### src/rtl/regdump_pkg.sv
// Shared constants and FSM state encoding for the register dump reader.
package regdump_pkg;

    localparam int ADDR_W = 5;
    localparam int DATA_W = 32;

    typedef enum logic [1:0] {
        IDLE = 2'd0,
        READ = 2'd1,
        SEND = 2'd2,
        FIN  = 2'd3
    } state_t;

endpackage : regdump_pkg

### src/rtl/regdump_reader_if.sv
// Valid/ready beat stream carrying (register index, register value) pairs.
interface regdump_reader_if #(
    parameter int ADDR_W = regdump_pkg::ADDR_W,
    parameter int DATA_W = regdump_pkg::DATA_W
);

    logic              out_valid;
    logic              out_ready;
    logic [ADDR_W-1:0] out_idx;
    logic [DATA_W-1:0] out_data;

    modport master (
        output out_valid,
        output out_idx,
        output out_data,
        input  out_ready
    );

    modport slave (
        input  out_valid,
        input  out_idx,
        input  out_data,
        output out_ready
    );

endinterface : regdump_reader_if

### src/rtl/regdump_reader.sv
// Walks a register-index range through an external async regfile read port
// and streams each (index, value) pair out, accumulating a 32-bit checksum.
module regdump_reader #(
    parameter int ADDR_W = regdump_pkg::ADDR_W,
    parameter int DATA_W = regdump_pkg::DATA_W
) (
    input  logic              clk,
    input  logic              rst,
    input  logic              start,
    input  logic [ADDR_W-1:0] first_idx,
    input  logic [ADDR_W-1:0] last_idx,
    input  logic              abort,
    output logic [ADDR_W-1:0] rs,
    input  logic [DATA_W-1:0] rdata,
    regdump_reader_if.master  out,
    output logic              busy,
    output logic              done,
    output logic              err,
    output logic [DATA_W-1:0] checksum
);

    import regdump_pkg::*;

    state_t            state;
    logic [ADDR_W-1:0] idx;
    logic [ADDR_W-1:0] last_q;
    logic [ADDR_W-1:0] out_idx_q;
    logic [DATA_W-1:0] out_data_q;

    // Handshake and status flags decode straight from the state register.
    assign busy          = (state != IDLE);
    assign done          = (state == FIN);
    assign out.out_valid = (state == SEND);
    assign out.out_idx   = out_idx_q;
    assign out.out_data  = out_data_q;
    assign rs            = (state == READ) ? idx : '0;

    // NOTE: every register here updates with <= so all reads in this block see
    // the pre-edge values, e.g. checksum adds the beat that was actually shown.
    always_ff @(posedge clk) begin
        if (rst) begin
            state      <= IDLE;
            idx        <= '0;
            last_q     <= '0;
            out_idx_q  <= '0;
            out_data_q <= '0;
            err        <= 1'b0;
            checksum   <= '0;
        end else begin
            unique case (state)
                IDLE: begin
                    if (start) begin
                        idx      <= first_idx;
                        last_q   <= last_idx;
                        checksum <= '0;
                        err      <= (first_idx > last_idx);
                        state    <= (first_idx > last_idx) ? FIN : READ;
                    end
                end
                READ: begin
                    if (abort) begin
                        state <= IDLE;
                    end else begin
                        out_data_q <= rdata;
                        out_idx_q  <= idx;
                        state      <= SEND;
                    end
                end
                SEND: begin
                    if (abort) begin
                        state <= IDLE;
                    end else if (out.out_ready) begin
                        checksum <= checksum + out_data_q;
                        // Terminating on equality before incrementing keeps idx from wrapping at 31.
                        if (idx == last_q) begin
                            state <= FIN;
                        end else begin
                            idx   <= idx + ADDR_W'(1);
                            state <= READ;
                        end
                    end
                end
                FIN: begin
                    state <= IDLE;
                end
                default: begin
                    state <= IDLE;
                end
            endcase
        end
    end

endmodule : regdump_reader

### src/flat_wrapper.sv
// flat-port wrapper written by rule: the top's interface ports become plain ports
module regdump_reader_flat import regdump_pkg::*;
#(
    parameter int ADDR_W = regdump_pkg::ADDR_W,
    parameter int DATA_W = regdump_pkg::DATA_W
)
  (clk, rst, start, first_idx, last_idx, abort, rs, rdata, busy, done, err, checksum, out_out_valid, out_out_idx, out_out_data, out_out_ready);
  regdump_reader_if #(.ADDR_W(ADDR_W), .DATA_W(DATA_W)) out_i ();
  input  logic clk;
  input  logic rst;
  input  logic start;
  input  logic [ADDR_W-1:0] first_idx;
  input  logic [ADDR_W-1:0] last_idx;
  input  logic abort;
  output logic [ADDR_W-1:0] rs;
  input  logic [DATA_W-1:0] rdata;
  output logic busy;
  output logic done;
  output logic err;
  output logic [DATA_W-1:0] checksum;
  output wire logic [$bits(out_i.out_valid)-1:0] out_out_valid;
  output wire logic [$bits(out_i.out_idx)-1:0] out_out_idx;
  output wire logic [$bits(out_i.out_data)-1:0] out_out_data;
  input wire logic [$bits(out_i.out_ready)-1:0] out_out_ready;
  assign out_out_valid = out_i.out_valid;
  assign out_out_idx = out_i.out_idx;
  assign out_out_data = out_i.out_data;
  assign out_i.out_ready = out_out_ready;
  regdump_reader #(.ADDR_W(ADDR_W), .DATA_W(DATA_W)) u_core (.clk(clk), .rst(rst), .start(start), .first_idx(first_idx), .last_idx(last_idx), .abort(abort), .rs(rs), .rdata(rdata), .out(out_i), .busy(busy), .done(done), .err(err), .checksum(checksum));
endmodule
### config.mk
export PLATFORM = asap7
export DESIGN_NAME = regdump_reader_flat
export DESIGN_NICKNAME = d
export VERILOG_FILES = /design/src/rtl/regdump_pkg.sv /design/src/rtl/regdump_reader_if.sv /design/src/rtl/regdump_reader.sv /design/src/flat_wrapper.sv
export SDC_FILE = /design/constraint.sdc
export NUM_CORES = 1
export LEC_CHECK = 0
export BUFFER_PORTS_ARGS = -buffer_cell BUFx4_ASAP7_75t_R
export CAP_MARGIN = 20
export CORE_MARGIN = 0.5
export CORE_UTILIZATION = 30
export CORNER = BC
export DETAILED_ROUTE_END_ITERATION = 8
export PLACE_DENSITY_LB_ADDON = 0.12
export SLEW_MARGIN = 20
export SYNTH_ARGS = -nofsm -noshare
export SYNTH_HDL_FRONTEND = slang
export SYNTH_SLANG_ARGS = --single-unit
### constraint.sdc
# times in ps, capacitances in fF
create_clock -name clk -period 305 [get_ports clk]
set_input_delay 61 -clock clk [delete_from_list [all_inputs] [get_ports clk]]
set_output_delay 61 -clock clk [all_outputs]
set_load 5 [all_outputs]
### asap7_excerpts/config.mk
# From asap7/config.mk (excerpt)
# A value set with ?= is a default, which the design's own settings replace.
export DONT_USE_CELLS          = *x1p*_ASAP7* *xp*_ASAP7*
export DONT_USE_CELLS          += SDF* ICG*
export PLACE_DENSITY ?= 0.60
export MIN_ROUTING_LAYER       ?= M2
export MIN_CLK_ROUTING_LAYER   ?= M4
export MAX_ROUTING_LAYER       ?= M7
### asap7_excerpts/tech.lef
# From asap7/lef/asap7_tech_1x_201209.lef (excerpt)
LAYER M2
  TYPE ROUTING ;
  DIRECTION HORIZONTAL ;
  WIDTH 0.018 ;
  PITCH 0.045 0.036 ;
END M2
LAYER M3
  TYPE ROUTING ;
  DIRECTION VERTICAL ;
  PITCH 0.036 ;
  WIDTH 0.018 ;
END M3
LAYER M4
  TYPE ROUTING ;
  DIRECTION HORIZONTAL ;
  PITCH 0.048 ;
  WIDTH 0.024 ;
END M4
LAYER M5
  TYPE ROUTING ;
  DIRECTION VERTICAL ;
  PITCH 0.048 ;
  WIDTH 0.024 ;
END M5
LAYER M6
  TYPE ROUTING ;
  DIRECTION HORIZONTAL ;
  PITCH 0.064 ;
  WIDTH 0.032 ;
END M6
LAYER M7
  TYPE ROUTING ;
  DIRECTION VERTICAL ;
  PITCH 0.064 ;
  WIDTH 0.032 ;
  TYPE ROUTING ;
  DIRECTION VERTICAL ;
END M7
# From asap7/lef/asap7sc7p5t_28_R_1x_220121a.lef (excerpt)
SITE asap7sc7p5t
  CLASS CORE ;
  SIZE 0.054 BY 0.270 ;
END asap7sc7p5t
### asap7_excerpts/setRC.tcl
# From asap7/setRC.tcl (excerpt)
# Resistance in kohm and capacitance in fF, per um of wire. Final timing uses extracted values instead.
set_layer_rc -layer M2 -resistance 4.62311E-02 -capacitance 1.84542E-01
set_layer_rc -layer M3 -resistance 3.63251E-02 -capacitance 1.53955E-01
set_layer_rc -layer M4 -resistance 2.03083E-02 -capacitance 1.89434E-01
set_layer_rc -layer M5 -resistance 1.93005E-02 -capacitance 1.71593E-01
set_layer_rc -layer M6 -resistance 1.18619E-02 -capacitance 1.76146E-01
set_layer_rc -layer M7 -resistance 1.25311E-02 -capacitance 1.47030E-01
set_wire_rc -signal -resistance 3.23151E-02 -capacitance 1.73323E-01
set_wire_rc -clock -resistance 5.13971E-02 -capacitance 1.44549E-01
### asap7_excerpts/cells.lib
/* An excerpt, not the whole library; the values are those that the flow read. It holds, for a
   selection of cell families, the type with the most instances after synthesis (run 1). Some cells
   of the worst setup path after layout (run 1) are included. Some of that path's arcs have their
   delay table, in full. Where several tables fit an arc's edges, the slowest sets its delay; tables
   that set no delay on this path are left out. Units and nominal conditions, the same in each file,
   are given once. Everything else is left out. */
/* asap7/lib/NLDM/asap7sc7p5t_INVBUF_RVT_FF_nldm_220122.lib.gz */
library (asap7sc7p5t_INVBUF_RVT_FF_nldm_211120) {
  delay_model : table_lookup;
  capacitive_load_unit (1,ff);
  leakage_power_unit : "1pW";
  time_unit : "1ps";
  voltage_unit : "1V";
  input_threshold_pct_fall : 50;
  input_threshold_pct_rise : 50;
  nom_temperature : 0;
  nom_voltage : 0.77;
  output_threshold_pct_fall : 50;
  output_threshold_pct_rise : 50;
  slew_lower_threshold_pct_fall : 10;
  slew_lower_threshold_pct_rise : 10;
  slew_upper_threshold_pct_fall : 90;
  slew_upper_threshold_pct_rise : 90;
  operating_conditions (PVT_0P77V_0C) {
    process : 1;
    temperature : 0;
    voltage : 0.77;
  }
  cell (INVx1_ASAP7_75t_R) {
    area : 0.04374;
    leakage_power () {
      value : 32.6162;
    }
    pin (Y) {
      direction : output;
      function : "!A";
      max_capacitance : 46.08;
    }
    pin (A) {
      direction : input;
      capacitance : 0.683716;
    }
  }
}
/* asap7/lib/NLDM/asap7sc7p5t_OA_RVT_FF_nldm_211120.lib.gz */
library (asap7sc7p5t_OA_RVT_FF_nldm_211120) {
  cell (OA211x2_ASAP7_75t_R) {
    area : 0.11664;
    leakage_power () {
      value : 109.87;
    }
    pin (Y) {
      direction : output;
      function : "(A1 * B * C) + (A2 * B * C)";
      max_capacitance : 92.16;
    }
    pin (A1) {
      direction : input;
      capacitance : 0.541166;
    }
    pin (A2) {
      direction : input;
      capacitance : 0.570419;
    }
    pin (B) {
      direction : input;
      capacitance : 0.437017;
    }
    pin (C) {
      direction : input;
      capacitance : 0.447261;
    }
  }
}
/* asap7/lib/NLDM/asap7sc7p5t_SIMPLE_RVT_FF_nldm_211120.lib.gz */
library (asap7sc7p5t_SIMPLE_RVT_FF_nldm_250407) {
  lu_table_template (delay_template_7x7) {
    variable_1 : input_net_transition;
    variable_2 : total_output_net_capacitance;
  }
  cell (AND3x1_ASAP7_75t_R) {
    area : 0.08748;
    pin (Y) {
      direction : output;
      function : "(A * B * C)";
      max_capacitance : 46.08;
      timing () {
        related_pin : "C";
        timing_sense : positive_unate;
        timing_type : combinational;
        cell_fall (delay_template_7x7) {
          index_1 ("5, 10, 20, 40, 80, 160, 320");
          index_2 ("0.72, 1.44, 2.88, 5.76, 11.52, 23.04, 46.08");
          values ( \
            "11.4215, 13.3751, 16.9057, 23.6723, 37.0274, 63.6743, 116.904", \
            "13.1027, 15.0537, 18.5917, 25.3606, 38.7264, 65.3638, 118.613", \
            "15.9746, 17.9579, 21.5274, 28.2997, 41.6746, 68.3109, 121.508", \
            "20.0091, 22.0642, 25.6933, 32.5355, 45.9396, 72.5796, 125.792", \
            "25.5281, 27.711, 31.4229, 38.2771, 51.6962, 78.3985, 131.616", \
            "33.1798, 35.5966, 39.5165, 46.4319, 59.8208, 86.5019, 139.816", \
            "44.1841, 46.9954, 51.2825, 58.402, 71.8316, 98.5371, 151.861" \
          );
        }
      }
    }
    pin (A) {
      direction : input;
      capacitance : 0.653322;
    }
    pin (B) {
      direction : input;
      capacitance : 0.612447;
    }
    pin (C) {
      direction : input;
      capacitance : 0.645417;
    }
  }
  cell (MAJx2_ASAP7_75t_R) {
    area : 0.13122;
    pin (Y) {
      direction : output;
      function : "(A * B) + (A * C) + (B * C)";
      max_capacitance : 92.16;
      timing () {
        related_pin : "C";
        timing_sense : positive_unate;
        timing_type : combinational;
        when : "(!A * B)";
        cell_fall (delay_template_7x7) {
          index_1 ("5, 10, 20, 40, 80, 160, 320");
          index_2 ("1.44, 2.88, 5.76, 11.52, 23.04, 46.08, 92.16");
          values ( \
            "19.4787, 22.0238, 26.22, 33.548, 47.25, 74.1126, 127.639", \
            "20.8327, 23.3755, 27.5774, 34.9111, 48.6112, 75.4806, 129.027", \
            "23.2751, 25.8125, 30.0167, 37.3536, 51.0621, 77.9285, 131.46", \
            "27.2151, 29.8201, 34.1, 41.498, 55.2253, 82.0925, 135.631", \
            "32.8908, 35.6421, 40.0452, 47.5941, 61.4261, 88.3516, 141.877", \
            "41.1653, 44.1324, 48.7748, 56.5461, 70.5465, 97.4658, 151.056", \
            "53.8078, 57.1327, 62.2559, 70.4565, 84.713, 111.675, 165.274" \
          );
        }
      }
    }
    pin (A) {
      direction : input;
      capacitance : 0.660089;
    }
    pin (B) {
      direction : input;
      capacitance : 1.2507;
    }
    pin (C) {
      direction : input;
      capacitance : 1.07706;
    }
  }
  cell (OR2x2_ASAP7_75t_R) {
    area : 0.08748;
    cell_leakage_power : 106.799;
    leakage_power () {
      value : 106.799;
    }
    pin (Y) {
      direction : output;
      function : "(A) + (B)";
      max_capacitance : 92.16;
    }
    pin (A) {
      direction : input;
      capacitance : 0.574119;
    }
    pin (B) {
      direction : input;
      capacitance : 0.572042;
    }
  }
}
/* asap7/lib/NLDM/asap7sc7p5t_SEQ_RVT_FF_nldm_220123.lib */
library (asap7sc7p5t_SEQ_RVT_FF_nldm_220123) {
  cell (DFFHQNx1_ASAP7_75t_R) {
    area : 0.2916;
    leakage_power () {
      value : 150.698;
    }
    pin (QN) {
      direction : output;
      function : "IQN";
      max_capacitance : 46.08;
    }
    pin (CLK) {
      direction : input;
      capacitance : 0.52201;
    }
    pin (D) {
      direction : input;
      capacitance : 0.62135;
    }
    ff (IQN,IQNN) {
      clocked_on : "CLK";
      next_state : "!D";
    }
  }
}
## Word level (Yosys, flattened, before mapping)

Cells that the tools add are included.

| storage, ports and cells | value |
|---|---|
| flip-flop bits (word level) | 82 |
| latch bits | 0 |
| RAM bits | 0 |
| memory bits (read-only) | 0 |
| word-level logic and storage cells | 45 |
| memories kept | 0 |

| operators by class | value |
|---|---|
| add/sub/neg operators | 2 |
| multiply operators | 0 |
| divide/modulo/power cells | 0 |
| $lt $le $gt $ge | 1 |
| equal/unequal tests | 9 |
| shifts and indexed selects | 0 |
| muxes and demuxes | 17 |
| bitwise gates (word level) | 1 |
| reduce and logical (&&, ||, !) cells | 8 |

Operator list:

| kind | count |
|---|---|
| $mux 32 | 3 |
| $pmux 32 s2 | 1 |
| $add 32x32->32 | 1 |
| $mux 5 | 5 |
| $mux 2 | 6 |
| $pmux 5 s2 | 1 |
| $pmux 2 s4 | 1 |
| $ne 2x2->1 const B | 3 |
| $reduce_and 2->1 | 3 |
| $add 5x1->5 const B | 1 |
| $eq 5x5->1 | 1 |
| $gt 5x5->1 | 1 |
| $reduce_and 5->1 | 1 |
| $eq 2x2->1 const B | 2 |
| $reduce_and 4->1 | 1 |
| $reduce_bool 2->1 | 2 |
| $ne 3x2->1 const B | 1 |
| $eq 2x1->1 const B | 1 |
| $logic_not 2->1 | 1 |
| $ne 2x1->1 const B | 1 |
| $not 1->1 | 1 |

## Logic depth before layout (Yosys ltp)

Gate-level depths: netlist (run 1).

| logic depth | value |
|---|---|
| word-level depth | 5 |
| depth in mapped cells | 10 |

## Worst setup path before layout (run 1)

Ideal clock, no wire load.

| timing | value |
|---|---|
| kind | reg-to-reg |
| start point | register u_core.checksum[1] |
| end point | register u_core.checksum[20] |
| setup time | 14.8 ps |
| data arrival time | 262.0 ps |
| slack | 28.2 ps |
| stages on the path, launching flop included | 11 |
| path buffers | 0 |
| cell sequence | DFFHQNx1 -> INVx1 -> FAx1 -> MAJx2 -> OA221x2 -> OR4x1 -> AO21x1 -> AND2x2 -> XNOR2x1 -> OA211x2 -> AOI21x1 |

| on the way | value |
|---|---|
| cells in the longest elaborated chain, start to end | 4 |

Ends and longest elaborated chain:

| what | line | text |
|---|---|---|
| start, declared | regdump_reader.sv:19 | `output logic [DATA_W-1:0] checksum` |
| start signal, assigned | regdump_reader.sv:73 | `checksum <= checksum + out_data_q;` |
| $add 32x32->32 | regdump_reader.sv:73 |  |
| $mux 32 | regdump_reader.sv:72 | `end else if (out.out_ready) begin` |
| $mux 32 | regdump_reader.sv:70 | `if (abort) begin` |
| $pmux 32 s2 | regdump_reader.sv:50 | `unique case (state)` |

Every way passes these cells. The select of a mux whose other input is x is not followed.
A chain may end at the register's enable or synchronous reset.

## Worst setup path after layout (run 1)

| timing | value |
|---|---|
| start point | register u_core.checksum[1] |
| end point | register u_core.checksum[24] |

Same word-level chain as after synthesis.

## Cells and area after synthesis (run 1), for the excerpt's cell types

Cells by type:

| cell type | count | area (µm²) |
|---|---|---|
| INVx1 | 88 | 3.849 |
| DFFHQNx1 | 82 | 23.911 |
| OR2x2 | 65 | 5.686 |
| OA211x2 | 58 | 6.765 |
| AND3x1 | 31 | 2.712 |
| MAJx2 | 27 | 3.543 |
| types not in the excerpt (37) | 419 | 47.822 |
| total | 770 | 94.289 |

## Worst setup path after layout (run 1), arc by arc

Extracted parasitics: loads include the wires, and delays are computed at the effective capacitance, not at the whole load.

| launch | value |
|---|---|
| kind | reg-to-reg |
| clock arrival at the launching flip-flop | 48.9 ps |

Arcs:

| cell type | timing arc | transitions | wire delay to the input (ps) | input slew (ps) | output load (fF) | arc delay (ps) |
|---|---|---|---|---|---|---|
| DFFHQNx1 | CLK to QN | rise to fall | 0.0 | 21.0 | 2.84 | 45.7 |
| INVx1 | A to Y | fall to rise | 0.3 | 25.0 | 2.98 | 17.6 |
| FAx1 | B to CON | rise to fall | 0.2 | 23.3 | 2.28 | 23.9 |
| MAJx2 | C to Y | fall to fall | 0.2 | 32.2 | 1.82 | 26.3 |
| OA221x2 | B2 to Y | fall to fall | 0.1 | 10.6 | 2.41 | 26.1 |
| OR4x1 | B to Y | fall to fall | 0.3 | 12.7 | 1.98 | 29.7 |
| AO21x1 | A1 to Y | fall to fall | 0.4 | 17.1 | 3.89 | 25.6 |
| AO21x1 | A2 to Y | fall to fall | 1.2 | 23.9 | 1.86 | 21.5 |
| AND3x1 | C to Y | fall to fall | 0.1 | 13.1 | 2.43 | 18.3 |
| OA31x2 | A3 to Y | fall to fall | 0.2 | 15.1 | 1.43 | 19.2 |
| OAI22x1 | A2 to Y | fall to rise | 0.1 | 11.6 | 0.66 | 9.0 |

| end of the path | value |
|---|---|
| data arrival time | 314.9 ps |
| required time | 343.8 ps |
| slack | 29.0 ps |

==> results.txt, run 1 <==
Maximum number of pins on one net before global-route repair = 53
Congestion Overflow GR = 0
Number of clock sinks = 82
Overall global routing resource usage = 8.346%
Net count after synthesis = 818
Final net count = 930
Sequence of cells on the critical path = INVx1 -> FAx1 -> MAJx2 -> OA221x2 -> OR4x1 -> AO21x1 -> AO21x1 -> AND3x1 -> OA31x2 -> OAI22x1
Post-Place Setup Slack = 29.68 ps
Status = finished, final reports clean
Fin. Hold Viols = 0
Register area share after synthesis = 25.36%
WL M3 = 1138 um
Final setup violation count = 0
Starting utilization of the core area = 30.43%
Worst Path Class, Setup = reg -> reg
Syn Std Cell Area = 94.29 sq um
Worst Setup End Kind = flip-flop
Maximum fanout encountered on the critical timing path = 4
Worst hold-check path type = in -> reg
Cells resized by post-CTS repair = 0
IO buf count = 124
Library cell contributing the largest single delay on the critical path = DFFHQNx1
Number of vias after detailed routing = 7194
Setup TNS Final = 0 ps
Final cycle utilization of the critical path = 90.50%
Clock Tree Buf Depth = 2
Clock tree from TritonCTS = done
First-pass GRT wire length = 3604 um
Via-per-instance ratio = 7.074
Die Footprint = 350.7 sq um
Layout area overhead = 19.04%
Count of routing violations after the opening detailed-route iteration = 112
Remaining number of nets flagged by the antenna check after routing = 0
Number of I/O pins = 125
Library cell appearing most often on the critical path = AO21x1
Antenna Diode Count = 0
Worst slew slack as a fraction of its limit = 69.92%
CTS buffer count = 9
Synthesized instance count = 770
Predominant post-synthesis flop cell = DFFHQNx1
Area share of the leading cell type in the synthesized netlist = 25.36%
Pwr Density = 10970 nW/um^2
Worst skew pair latency = 50 ps
Standard cell core area = 309.9 sq um
Depth of the CTS H-tree = 3
M2 wire length = 1085 um
Fraction of the core area covered by cells at the end of the flow = 36.22%
Fmax achieved = 3623 MHz
Fraction of layout instances using a drive strength above 1 = 54.11%
Root buffer selected by CTS = BUFx4
Post-layout min period = 276.0 ps
Total iterations of the first detailed-routing run = 3
CP required = 344 ps
Width of the chip = 18.73 um
Final worst setup slack = 28.97 ps
Final weighted congestion of routability-driven global placement = 0.5539
DRC = 0
Actual slew at the worst max-slew pin = 96.24 ps
Cells taking the most area after synthesis = DFFHQNx1 25%, OA211x2 7.2%, XNOR2x2 6.1%
Quantity of hold-fixing buffers added after cts = 0
Number of global-route vias before repair = 6692
CP max stage delay = 46 ps
Number of distinct library cell variants in the gate-level netlist after synthesis = 43
Startpoint Class = flip-flop
Worst IR drop on VDD = 0.003790 V
Post-CTS setup buffer count = 0
Leakage = 82.26 nW
Data arrival time at the worst-slack endpoint = 315 ps
Share of synthesized flip-flops with an asynchronous set or reset = 0%
Estimated wirelength of the detail-placed design = 1840 um
Pins Over Slew Limit = 0
Number of fill cells in the layout = 1612
Routed length on M4 = 142 um
Reg clk slew, reported paths = 23 ps
Setup repair after global routing missed its margin = no
Average detailed-routed wire length per instance = 2.368 um
Max-cap violation count = 0
Die height = 18.73 um
Total detailed-routing wirelength = 2408 um
Number of cell rows = 65
Clock tree skew after final layout = 3.464 ps
Leading area contributor after synthesis = DFFHQNx1
Synthesized area per cell = 0.1225 sq um
#FFs+latches synth = 82
Total number of yosys warnings = 1
per-layer routing:
layer / part of all wire (%) / track usage (%)
M4: 5.9 / 2.325
M6: 0 / 0
M2: 45 / 20.18
M7: 0 / 0
M3: 47 / 16.60
M5: 1.7 / 1.358
sequential cells by signal, indices dropped and copies added (netlist names):
name,cells
u_core.checksum,32
u_core.out.out_data,32
u_core.idx,5
u_core.last_q,5
u_core.out.out_idx,5
u_core.state,2
u_core.err,1
metrics by stage:
step           instance area, sq um  std cells  total power (W)  hold WS (ps)
2_1_floorplan                 94.29        770        0.0007202         42.43
3_3_place_gp                  108.9       1001        0.0008053         44.08
3_5_place_dp                  108.9       1001        0.0008044         44.81
4_1_cts                       112.2       1017         0.001240         27.67
5_1_grt                       112.2       1017         0.001264         27.88
6_report                      112.2       1017         0.001231         30.02
final cells by class:
| class | count | area, sq um | share of cell area (%) |
|---|---|---|---|
| clock buffers | 14 | 2.901 | 2.585 |
| clock inverters | 2 | 0.4374 | 0.3897 |
| inverters | 90 | 3.966 | 3.533 |
| multi-input cells | 554 | 62.68 | 55.85 |
| flip-flops and latches | 82 | 23.91 | 21.30 |
| well taps | 130 | 3.791 | 3.377 |
| repair buffers | 145 | 14.55 | 12.96 |
layout by cell type, fill, tap and decap left out, drive strengths merged, types with 6 or more instances in the layout:
cell    synthesis  routed
AND2           37      37
AND3           31      31
AND4            9       9
AO21           28      28
AO221           9       9
AOI21           9       9
BUF            44     159
DFFHQN         82      82
INV            90      91
MAJ            27      27
NAND2          47      47
NOR2           23      23
NOR3            6       6
OA21           43      43
OA211          58      58
OA22            9       9
OA31            6       6
OAI21          16      16
OR2            65      65
OR3            19      19
OR4            16      16
XNOR2          39      39
XOR2           27      27
worst max-delay path: cells and delay by family (launching register included):
| kind | cells | cell delay, ps |
|---|---|---|
| adders and majority gates | 2 | 50 |
| DFF | 1 | 46 |
| buffers and inverters | 1 | 18 |
| AOI/OAI and AO/OA | 5 | 101 |
| and+or+nand+nor | 2 | 48 |
synth_stat cells (7+ instances only):
cell type	count
AND2x2	36
AND3x1	31
AND4x1	8
AO21x1	27
AO221x1	9
AOI21x1	9
BUFx2	30
BUFx3	7
DFFHQNx1	82
INVx1	88
MAJx2	27
NAND2x1	47
NOR2x1	23
OA211x2	58
OA21x2	43
OA22x2	9
OAI21x1	16
OR2x2	65
OR3x1	19
OR4x1	16
XNOR2x2	36
XOR2x2	26
where the power goes:
group          switching [W]  internal [W]  total (W)
Clock               0.000172      0.000273   0.000444
Combinational       0.000155      0.000157   0.000313
Sequential         0.0000342      0.000439   0.000474
Total               0.000361      0.000869    0.00123
cell families after synthesis:
| kind of cell | share of synthesized area [%] |
|---|---|
| compound gates | 25.99 |
| xor+xnor | 11.29 |
| flops | 25.36 |
| buf+inv | 8.165 |
| fa+ha+maj | 3.974 |
| simple gates | 25.22 |
worst paths after layout:
path / slack, ps / to / startpoint / depth (start not counted)
worst max-delay path: 29 / u_core.checksum[24] / u_core.checksum[1] / 10
worst min-delay path: 30 / u_core.idx[3] / rst / 2
worst max register to register: 29 / u_core.checksum[24] / u_core.checksum[1] / 10
worst min register to register: 45 / u_core.checksum[20] / u_core.checksum[20] / 1
Note: power is estimated with default switching activity, not from simulation.
==> run 2: changes to the inputs <==
--- a/config.mk
+++ b/config.mk
@@ -14,2 +14,3 @@
 export PLACE_DENSITY_LB_ADDON = 0.12
+export RECOVER_POWER = 50
 export SLEW_MARGIN = 20
==> constraint.sdc (replaced) <==
# times in ps, capacitances in fF
create_clock -name clk -period 305 [get_ports clk]
set_input_delay 45.75 -clock clk [delete_from_list [all_inputs] [get_ports clk]]
set_output_delay 45.75 -clock clk [all_outputs]
set_load 5 [all_outputs]
==> results.txt, run 2 (synthesis results as in run 1) <==
Status = finished, final reports clean (unchanged)
Setup repair after global routing missed its margin = no (unchanged)
Fin. Hold Viols = 0 (unchanged)
Worst slew slack as a fraction of its limit = 58.50% (was 69.92%)
Starting utilization of the core area = 30.43% (unchanged)
Buf/Inv on CP = 1 (unchanged)
Sequence of cells on the critical path = INVx1 -> FAx1 -> MAJx2 -> OA221x2 -> OR4x1 -> AO21x1 -> AND2x2 -> XNOR2x1 -> OA211x2 -> AOI21x1 (was INVx1 -> FAx1 -> MAJx2 -> OA221x2 -> OR4x1 -> AO21x1 -> AO21x1 -> AND3x1 -> OA31x2 -> OAI22x1)
Leakage = 80.98 nW (was 82.26 nW)
Busiest layer in global routing = M2 (unchanged)
Standard cell core area = 309.9 sq um (unchanged)
Setup TNS Final = 0 ps (unchanged)
Worst hold-check path type = in -> reg (unchanged)
WL M3 = 1110 um (was 1138 um)
Data arrival time at the worst-slack endpoint = 318 ps (was 315 ps)
Cells resized by post-CTS repair = 0 (unchanged)
Number of fill cells in the layout = 1552 (was 1612)
Die height = 18.73 um (unchanged)
CP max stage delay = 45 ps (was 46 ps)
Final hold slack = 16.54 ps (was 30.02 ps)
Fmax achieved = 3603 MHz (was 3623 MHz)
Via-per-instance ratio = 7.053 (was 7.074)
Width of the chip = 18.73 um (unchanged)
IO buf count = 124 (unchanged)
Antenna Diode Count = 0 (unchanged)
Final weighted congestion of routability-driven global placement = 0.5531 (was 0.5539)
Die Footprint = 350.7 sq um (unchanged)
Actual slew at the worst max-slew pin = 132.8 ps (was 96.24 ps)
Clock tree from TritonCTS = done (unchanged)
Worst IR drop on VDD = 0.002908 V (was 0.003790 V)
Root buffer selected by CTS = BUFx4 (unchanged)
Clock tree skew after final layout = 4.335 ps (was 3.464 ps)
CP required = 345 ps (was 344 ps)
Number of clock sinks = 82 (unchanged)
Total detailed-routing wirelength = 2376 um (was 2408 um)
Grt M3 use = 16.23% (was 16.60%)
Cell family contributing the most delay on the critical path = compound AO/OA/AOI/OAI gates (unchanged)
First-pass GRT wire length = 3561 um (was 3604 um)
Remaining number of nets flagged by the antenna check after routing = 0 (unchanged)
Layout area overhead = 17.83% (was 19.04%)
Post-layout min period = 277.5 ps (was 276.0 ps)
Total iterations of the first detailed-routing run = 4 (was 3)
Count of routing violations after the opening detailed-route iteration = 109 (was 112)
Final setup violation count = 0 (unchanged)
Final net count = 929 (was 930)
Number of global-route vias before repair = 6623 (was 6692)
Reg clk slew, reported paths = 21 ps (was 23 ps)
Average detailed-routed wire length per instance = 2.339 um (was 2.368 um)
Commonest non-fill, non-tap cells in the layout = 133 x BUFx4, 88 x INVx1, 82 x DFFHQNx1 (unchanged)
Congestion Overflow GR = 0 (unchanged)
Post-CTS setup buffer count = 0 (unchanged)
Library cell contributing the largest single delay on the critical path = DFFHQNx1 (unchanged)
Pwr Density = 10370 nW/um^2 (was 10970 nW/um^2)
Depth of the CTS H-tree = 3 (unchanged)
Worst Setup End Kind = flip-flop (unchanged)
Routed length on M4 = 151 um (was 142 um)
Max-cap violation count = 0 (unchanged)
Fraction of M4 tracks used by global routing = 2.823% (was 2.325%)
Number of vias after detailed routing = 7166 (was 7194)
DRC = 0 (unchanged)
Worst skew pair latency = 51 ps (was 50 ps)
M2 track utilization from global routing = 19.71% (was 20.18%)
Number of I/O pins = 125 (unchanged)
Quantity of hold-fixing buffers added after cts = 0 (unchanged)
Clock Tree Buf Depth = 2 (unchanged)
Most common library cell in the layout ignoring fill and taps = BUFx4 (unchanged)
Final cycle utilization of the critical path = 90.99% (was 90.50%)
Fraction of layout instances using a drive strength above 1 = 54.06% (was 54.11%)
Number of cell rows = 65 (unchanged)
Worst Path Class, Setup = reg -> reg (unchanged)
Maximum fanout encountered on the critical timing path = 4 (unchanged)
Estimated wirelength of the detail-placed design = 1812 um (was 1840 um)
Startpoint Class = flip-flop (unchanged)
Maximum number of pins on one net before global-route repair = 53 (unchanged)
M2 wire length = 1066 um (was 1085 um)
Pins Over Slew Limit = 0 (unchanged)
CTS buffer count = 9 (unchanged)
Overall global routing resource usage = 8.309% (was 8.346%)
Fraction of the core area covered by cells at the end of the flow = 35.85% (was 36.22%)
==> run 2: cell count changes in the layout (fill, tap and decap cells not counted) <==
cell,delta
BUFx2,+11
BUFx3,-9
BUFx24,-2
BUFx12,+1
BUFx6f,-1
CKINVDCx5p33,-1
INVx3,+1
INVx6,-1
==> run 2: final timing paths <==
kind                        from  depth (start not counted)             endpoint  slack [ps]
max           u_core.checksum[1]                         10  u_core.checksum[20]          27
min                          rst                          2        u_core.idx[3]          17
max reg2reg   u_core.checksum[1]                         10  u_core.checksum[20]          27
min reg2reg  u_core.checksum[20]                          1  u_core.checksum[20]          44
==> run 2: metrics by stage <==
| step | instances | setup WS [ps] | instance area (sq um) | total power (W) |
|---|---|---|---|---|
| final | 1016 | 27.49 | 111.1 | 0.001152 |
| after CTS | 1016 | 27.18 | 111.2 | 0.001163 |
| after floorplan | 770 | 28.23 | 94.29 | 0.0007202 |
| after global placement | 1000 | 30.84 | 108.8 | 0.0008039 |
| after detailed placement | 1000 | 28.52 | 108.8 | 0.0008032 |
| after global routing | 1016 | 14.46 | 111.1 | 0.001187 |
==> run 2: final cells by class <==
cell class	instances	area, sq um	area share (%)
inverters	90	3.966	3.570
flip-flops and latches	82	23.91	21.52
clock buffers	15	2.406	2.165
clock inverters	1	0.07290	0.06562
well taps	130	3.791	3.412
multi-input cells	554	62.68	56.42
repair buffers	144	14.27	12.85
==> run 2: per-layer routing <==
metal | part of all wire, % | vias to the layer above
M6 | 0 | 0
M2 | 45 | 3954
M5 | 2.0 | 0
M4 | 6.4 | 69
M1 | - | 2864
M7 | 0 | -
M3 | 47 | 279
==> run 2: where the power goes <==
group	switching, W	internal [W]	total [W]
logic	0.000154	0.000156	0.000310
clock network	0.000156	0.000211	0.000368
registers	0.0000341	0.000440	0.000474
total	0.000345	0.000807	0.00115
